File: src/rtl/vga_timing_gen.sv
// vga_timing_gen: pixel-tick divider, raster counters and zero-skew registered sync/blank/fetch decode.
// Every output is registered from the position it will present, so all decoded outputs line up with x_pos/y_pos.
module vga_timing_gen #(
    parameter int PIX_DIV   = 4,
    parameter int H_AREA    = 640,
    parameter int H_FP      = 16,
    parameter int H_SYNC    = 96,
    parameter int H_BP      = 48,
    parameter int V_AREA    = 480,
    parameter int V_FP      = 10,
    parameter int V_SYNC    = 2,
    parameter int V_BP      = 33,
    parameter bit HSYNC_POL = 1'b0,
    parameter bit VSYNC_POL = 1'b0,
    parameter int PREFETCH  = 2,
    localparam int H_TOTAL  = H_AREA + H_FP + H_SYNC + H_BP,
    localparam int V_TOTAL  = V_AREA + V_FP + V_SYNC + V_BP,
    localparam int XW       = $clog2(H_TOTAL),
    localparam int YW       = $clog2(V_TOTAL)
) (
    input  logic          CLK_40,
    input  logic          reset,
    input  logic          enable,
    output logic          pixel_en,
    output logic [XW-1:0] x_pos,
    output logic [YW-1:0] y_pos,
    output logic          hsync,
    output logic          vsync,
    output logic          blank,
    output logic          active,
    output logic          line_start,
    output logic          frame_start,
    output logic          fetch_en,
    output logic [XW-1:0] fetch_x,
    output logic [YW-1:0] fetch_y
);
    localparam int DW  = (PIX_DIV > 1) ? $clog2(PIX_DIV) : 1;
    localparam int XW1 = XW + 1;
    localparam int YW1 = YW + 1;
    localparam logic [DW-1:0] DIV_LAST = DW'(PIX_DIV - 1);
    localparam logic [XW-1:0] X_LAST   = XW'(H_TOTAL - 1);
    localparam logic [YW-1:0] Y_LAST   = YW'(V_TOTAL - 1);
    // PREFETCH < H_TOTAL, so the reset fetch point is either the reset pixel itself or on line 0.
    localparam logic [XW-1:0] FX_RST   = (PREFETCH == 0) ? X_LAST : XW'(PREFETCH - 1);
    localparam logic [YW-1:0] FY_RST   = (PREFETCH == 0) ? Y_LAST : YW'(0);
    localparam logic [XW:0]   HA  = XW1'(H_AREA);
    localparam logic [XW:0]   HS0 = XW1'(H_AREA + H_FP);
    localparam logic [XW:0]   HS1 = XW1'(H_AREA + H_FP + H_SYNC);
    localparam logic [YW:0]   VA  = YW1'(V_AREA);
    localparam logic [YW:0]   VS0 = YW1'(V_AREA + V_FP);
    localparam logic [YW:0]   VS1 = YW1'(V_AREA + V_FP + V_SYNC);

    logic [DW-1:0] div_q, div_d;
    logic [XW-1:0] x_q, x_d, fx_q, fx_d;
    logic [YW-1:0] y_q, y_d, fy_q, fy_d;
    logic          tick, hs_d, vs_d, act_d, fact_d;
    logic          pixel_en_q, hsync_q, vsync_q, blank_q, active_q;
    logic          line_start_q, frame_start_q, fetch_en_q;

    always_comb begin
        tick   = enable && (div_q == DIV_LAST);
        div_d  = tick ? '0 : div_q + 1'b1;
        x_d    = (x_q == X_LAST) ? '0 : x_q + 1'b1;
        y_d    = (x_q != X_LAST) ? y_q : (y_q == Y_LAST) ? '0 : y_q + 1'b1;
        fx_d   = (fx_q == X_LAST) ? '0 : fx_q + 1'b1;
        fy_d   = (fx_q != X_LAST) ? fy_q : (fy_q == Y_LAST) ? '0 : fy_q + 1'b1;
        hs_d   = ({1'b0, x_d} >= HS0 && {1'b0, x_d} < HS1) ? HSYNC_POL : ~HSYNC_POL;
        vs_d   = ({1'b0, y_d} >= VS0 && {1'b0, y_d} < VS1) ? VSYNC_POL : ~VSYNC_POL;
        act_d  = ({1'b0, x_d} < HA) && ({1'b0, y_d} < VA);
        fact_d = ({1'b0, fx_d} < HA) && ({1'b0, fy_d} < VA);
    end

    always_ff @(posedge CLK_40 or posedge reset) begin
        if (reset) begin
            div_q         <= '0;
            x_q           <= X_LAST;
            y_q           <= Y_LAST;
            fx_q          <= FX_RST;
            fy_q          <= FY_RST;
            pixel_en_q    <= 1'b0;
            hsync_q       <= ~HSYNC_POL;
            vsync_q       <= ~VSYNC_POL;
            blank_q       <= 1'b1;
            active_q      <= 1'b0;
            line_start_q  <= 1'b0;
            frame_start_q <= 1'b0;
            fetch_en_q    <= 1'b0;
        end else begin
            pixel_en_q    <= tick;
            line_start_q  <= tick && (x_d == '0);
            frame_start_q <= tick && (x_d == '0) && (y_d == '0);
            fetch_en_q    <= tick && fact_d;
            if (enable)
                div_q <= div_d;
            if (tick) begin
                x_q      <= x_d;
                y_q      <= y_d;
                fx_q     <= fx_d;
                fy_q     <= fy_d;
                hsync_q  <= hs_d;
                vsync_q  <= vs_d;
                active_q <= act_d;
                blank_q  <= ~act_d;
            end
        end
    end

    assign pixel_en    = pixel_en_q;
    assign x_pos       = x_q;
    assign y_pos       = y_q;
    assign hsync       = hsync_q;
    assign vsync       = vsync_q;
    assign blank       = blank_q;
    assign active      = active_q;
    assign line_start  = line_start_q;
    assign frame_start = frame_start_q;
    assign fetch_en    = fetch_en_q;
    assign fetch_x     = fx_q;
    assign fetch_y     = fy_q;
endmodule
File: config.mk
export PLATFORM = asap7
export DESIGN_NAME = vga_timing_gen
export DESIGN_NICKNAME = d
export VERILOG_FILES = /design/src/rtl/vga_timing_gen.sv
export SDC_FILE = /design/constraint.sdc
export NUM_CORES = 1
export LEC_CHECK = 0
export ABC_AREA = 1
export BUFFER_PORTS_ARGS = -buffer_cell BUFx2_ASAP7_75t_R
export CORE_MARGIN = 1
export CORE_UTILIZATION = 32
export CORNER = BC
export DETAILED_ROUTE_END_ITERATION = 10
export PLACE_DENSITY_LB_ADDON = 0.2
export SKIP_LAST_GASP = 1
export SYNTH_ARGS = -nofsm -noshare
export SYNTH_HDL_FRONTEND = slang
export SYNTH_SLANG_ARGS = --single-unit
File: constraint.sdc
# times in ps, capacitances in fF
create_clock -name CLK_40 -period 208 [get_ports CLK_40]
set_input_delay 20.8 -clock CLK_40 [delete_from_list [all_inputs] [get_ports CLK_40]]
set_output_delay 20.8 -clock CLK_40 [all_outputs]
set_load 0.5 [all_outputs]
==> metrics.csv <==
metric,value,unit
Synth Area per Inst,0.134,µm²
synth unique cells,35,
Chip Height,15.1,µm
post-route cell area,69.6,µm²
Core Area,169,µm²
routed via count,3864,
post-synthesis register bit count,50,
"Slew Viols, Final",0,
adder-cell share of the synthesized area,0,
layout cell share with drive strength beyond 1,0.378,
Area Overhead vs Synth,27.7,%
"delay-heaviest family, CP",simple AND/OR/NAND/NOR gates,
HPWL after detailed placement,901,µm
Internal Power,0.959,mW
Flop pwr share,0.296,
CTS H-tree lvls,2,
GRT Resource Usage Total,0.0619,
die area,227,µm²
sw power,0.733,mW
vias per inst,5.78,
Cell Pwr Density,24300,nW/µm²
final net count,574,
status,completed,
worst slew pin tran,79.5,ps
RSZ-0062 raised after global routing,yes,
CP endpoint kind,flip-flop,
max_slew headroom,0.752,
port buffer count,50,
CTS buffer count,5,
Crit Path Category,reg -> reg,
post-synthesis cell count,408,
worst path buffer plus inverter count,3,
DR DRC count,0,
IO Count,51,
Max Fanout on Critical Path,5,
clk buf depth,2,
CTS tree,built,
final period utilization,0.996,
Post-synth top flop,DFFASRHQNx1,
CP peak stage delay,50,ps
vias in the first global route,3660,
crit path max-delay cell type,DFFASRHQNx1,
mapped cell area,54.5,µm²
xor-xnor portion of the synthesized cell area,0.0709,
largest net degree at the start of global routing,23,
number of setup violations in the final report,0,
"CTS clk-pin slew, worst paths",22,ps
Final min period,207,ps
synth warn,1,
max-cap violations,0,
global-route wire length before repair,1.78,mm
crit start category,flip-flop,
Antenna Nets Post-Route,0,
global route total overflow,0,
critical path cell sequence,"BUFx6f, INVx5, NOR2x2, NAND2x2, NOR2x2, NAND2x1, XOR2x2, NAND3x1, BUFx3, NOR3x1",
register area share after synthesis,0.348,
num rows,48,
Leak,42.2,nW
aggregate routed wire length,1.11,mm
compound-gate portion of the synthesized area,0.133,
area of placed instances,66.4,µm²
asr flop ratio synth,1.00,
fmax,4.83,GHz
CTS Root Cell,BUFx4,
worst path required time,242,ps
routability congestion estimate,0.561,
final hold violations,0,
clk sinks,50,
Final Core Density,0.413,
average wire per standard cell,1.66,µm
Critical Path Most Common Cell,NOR2x2,
peak supply drop,6.60,mV
simple-gate area share of the yosys netlist,0.367,
Starting Density,0.323,
clk_skew,4.06,ps
Hold Crit Class,in -> reg,
worst skew pair latency,47,ps
part of the power in the clock network,0.135,
largest family of logic cells by synthesized area,simple AND/OR/NAND/NOR gates,
sw frac,0.433,
Comb pwr share,0.569,
n_diodes,0,
DIE WIDTH,15.1,µm
Iter 0 DRT Violations,60,
Initial DRT Pass Iterations,4,
"Arr. time, crit path",241,ps
-- cell families after synthesis --
logic type | count (synthesis)
flops | 50
simple gates | 187
buf+inv | 78
other cells | 1
xor+xnor | 24
compound gates | 68
-- stage by stage --
stage / hold slack [ps] / setup TNS [ps] / power [mW] / setup slack (ps) / instances
3_3_place_gp: 37.5 / 0 / 1.41 / 2.07 / 640
3_5_place_dp: 37.9 / 0 / 1.41 / 0.345 / 640
4_1_cts: 7.27 / 0 / 1.65 / 0.428 / 652
6_report: 8.55 / 0 / 1.69 / 0.892 / 668
2_1_floorplan: 27.9 / 0 / 1.19 / 0.975 / 457
5_1_grt: 6.38 / -12.1 / 1.76 / -4.71 / 668
-- cell usage after synthesis, types with 2 or more instances --
| cell type | instances | area share |
|---|---|---|
| NOR2x1 | 60 | 0.096 |
| AND2x2 | 10 | 0.016 |
| NOR2x2 | 16 | 0.043 |
| OAI21x1 | 24 | 0.051 |
| NAND2x2 | 13 | 0.035 |
| INVx1 | 55 | 0.044 |
| XOR2x2 | 22 | 0.065 |
| NAND2x1 | 44 | 0.071 |
| DFFASRHQNx1 | 50 | 0.35 |
| AND3x1 | 15 | 0.024 |
| OR4x1 | 2 | 0.0037 |
| OA21x2 | 4 | 0.0075 |
| AO21x1 | 24 | 0.039 |
| INVx4 | 3 | 0.0048 |
| BUFx2 | 6 | 0.0080 |
| NAND3x2 | 2 | 0.011 |
| AOI21x1 | 14 | 0.030 |
| INVx2 | 8 | 0.0086 |
| BUFx6f | 3 | 0.0080 |
| NOR3x1 | 8 | 0.024 |
| NAND3x1 | 11 | 0.032 |
-- layout by cell type (no fill, tap or decap), types with 8 or more instances in the layout --
| master | instances |
|---|---|
| NOR2x1 | 57 |
| NOR2x2 | 19 |
| NAND2x1 | 41 |
| INVx2 | 9 |
| AO21x1 | 24 |
| OAI21x1 | 24 |
| BUFx3 | 55 |
| BUFx6f | 8 |
| AND2x2 | 10 |
| TIEHIx1 | 50 |
| XOR2x2 | 22 |
| DFFASRHQNx1 | 50 |
| AND3x1 | 15 |
| NOR3x1 | 8 |
| INVx1 | 54 |
| NAND3x1 | 11 |
| BUFx2 | 53 |
| AOI21x1 | 14 |
| NAND2x2 | 16 |
-- power groups by stage --
stage	clock, mW	combinational (mW)	sequential (mW)
final	0.229	0.963	0.500
after global routing	0.245	1.01	0.507
after CTS	0.235	0.908	0.502
after detailed placement	0	0.901	0.512
after global placement	0	0.898	0.511
after floorplan	0	0.679	0.515
-- tightest hold or removal path: cells and delay by family --
kind | cells | cell delay (ps)
xor+xnor | 1 | 20
buf+inv | 2 | 26
-- what timing repair did --
item,4_1_cts,5_1_grt
endpoints found under the hold margin,9,0
hold buffers,3,0
setup endpoints to repair,1,9
gates resized for setup,0,9
pin swaps,1,18
setup buffers,1,16
-- routing by layer --
layer | wire length, µm | up-vias | track usage
M7 | 0 | - | 0
M6 | 0 | 0 | 0
M5 | 26 | 0 | 0.0156
M4 | 64 | 36 | 0.0198
M3 | 568 | 125 | 0.128
M2 | 452 | 2168 | 0.137
M1 | - | 1535 | -
-- final cells by class --
type | count | area (µm²)
Tie cell | 50 | 2.19
Inverter | 68 | 3.35
Multi-Input combinational cell | 279 | 31.5
Clock buffer | 6 | 0.744
Tap cell | 96 | 2.80
Timing Repair Buffer | 117 | 9.96
Fill cell | 907 | 99.0
Sequential cell | 50 | 19.0
Clock inverter | 2 | 0.175
-- worst paths after layout --
path	from	to	slack [ps]	cells past startpoint
hold / removal	enable	div_q[0]	9	3
max in group asynchronous	reset	y_pos[9]	128	5
hold reg to reg	fetch_y[4]	fetch_y[4]	40	1
setup / recovery	x_pos[5]	frame_start	0.9	10
setup reg to reg	x_pos[5]	frame_start	0.9	10
min in group asynchronous	reset	div_q[0]	12	4
-- flip-flops by register name (all words and copies together), names as in the netlist, 2 cells and up --
| register | cells |
|---|---|
| x_pos | 10 |
| fetch_y | 10 |
| fetch_x | 10 |
| y_pos | 10 |
| div_q | 2 |
(Power assumes the default switching activity.)
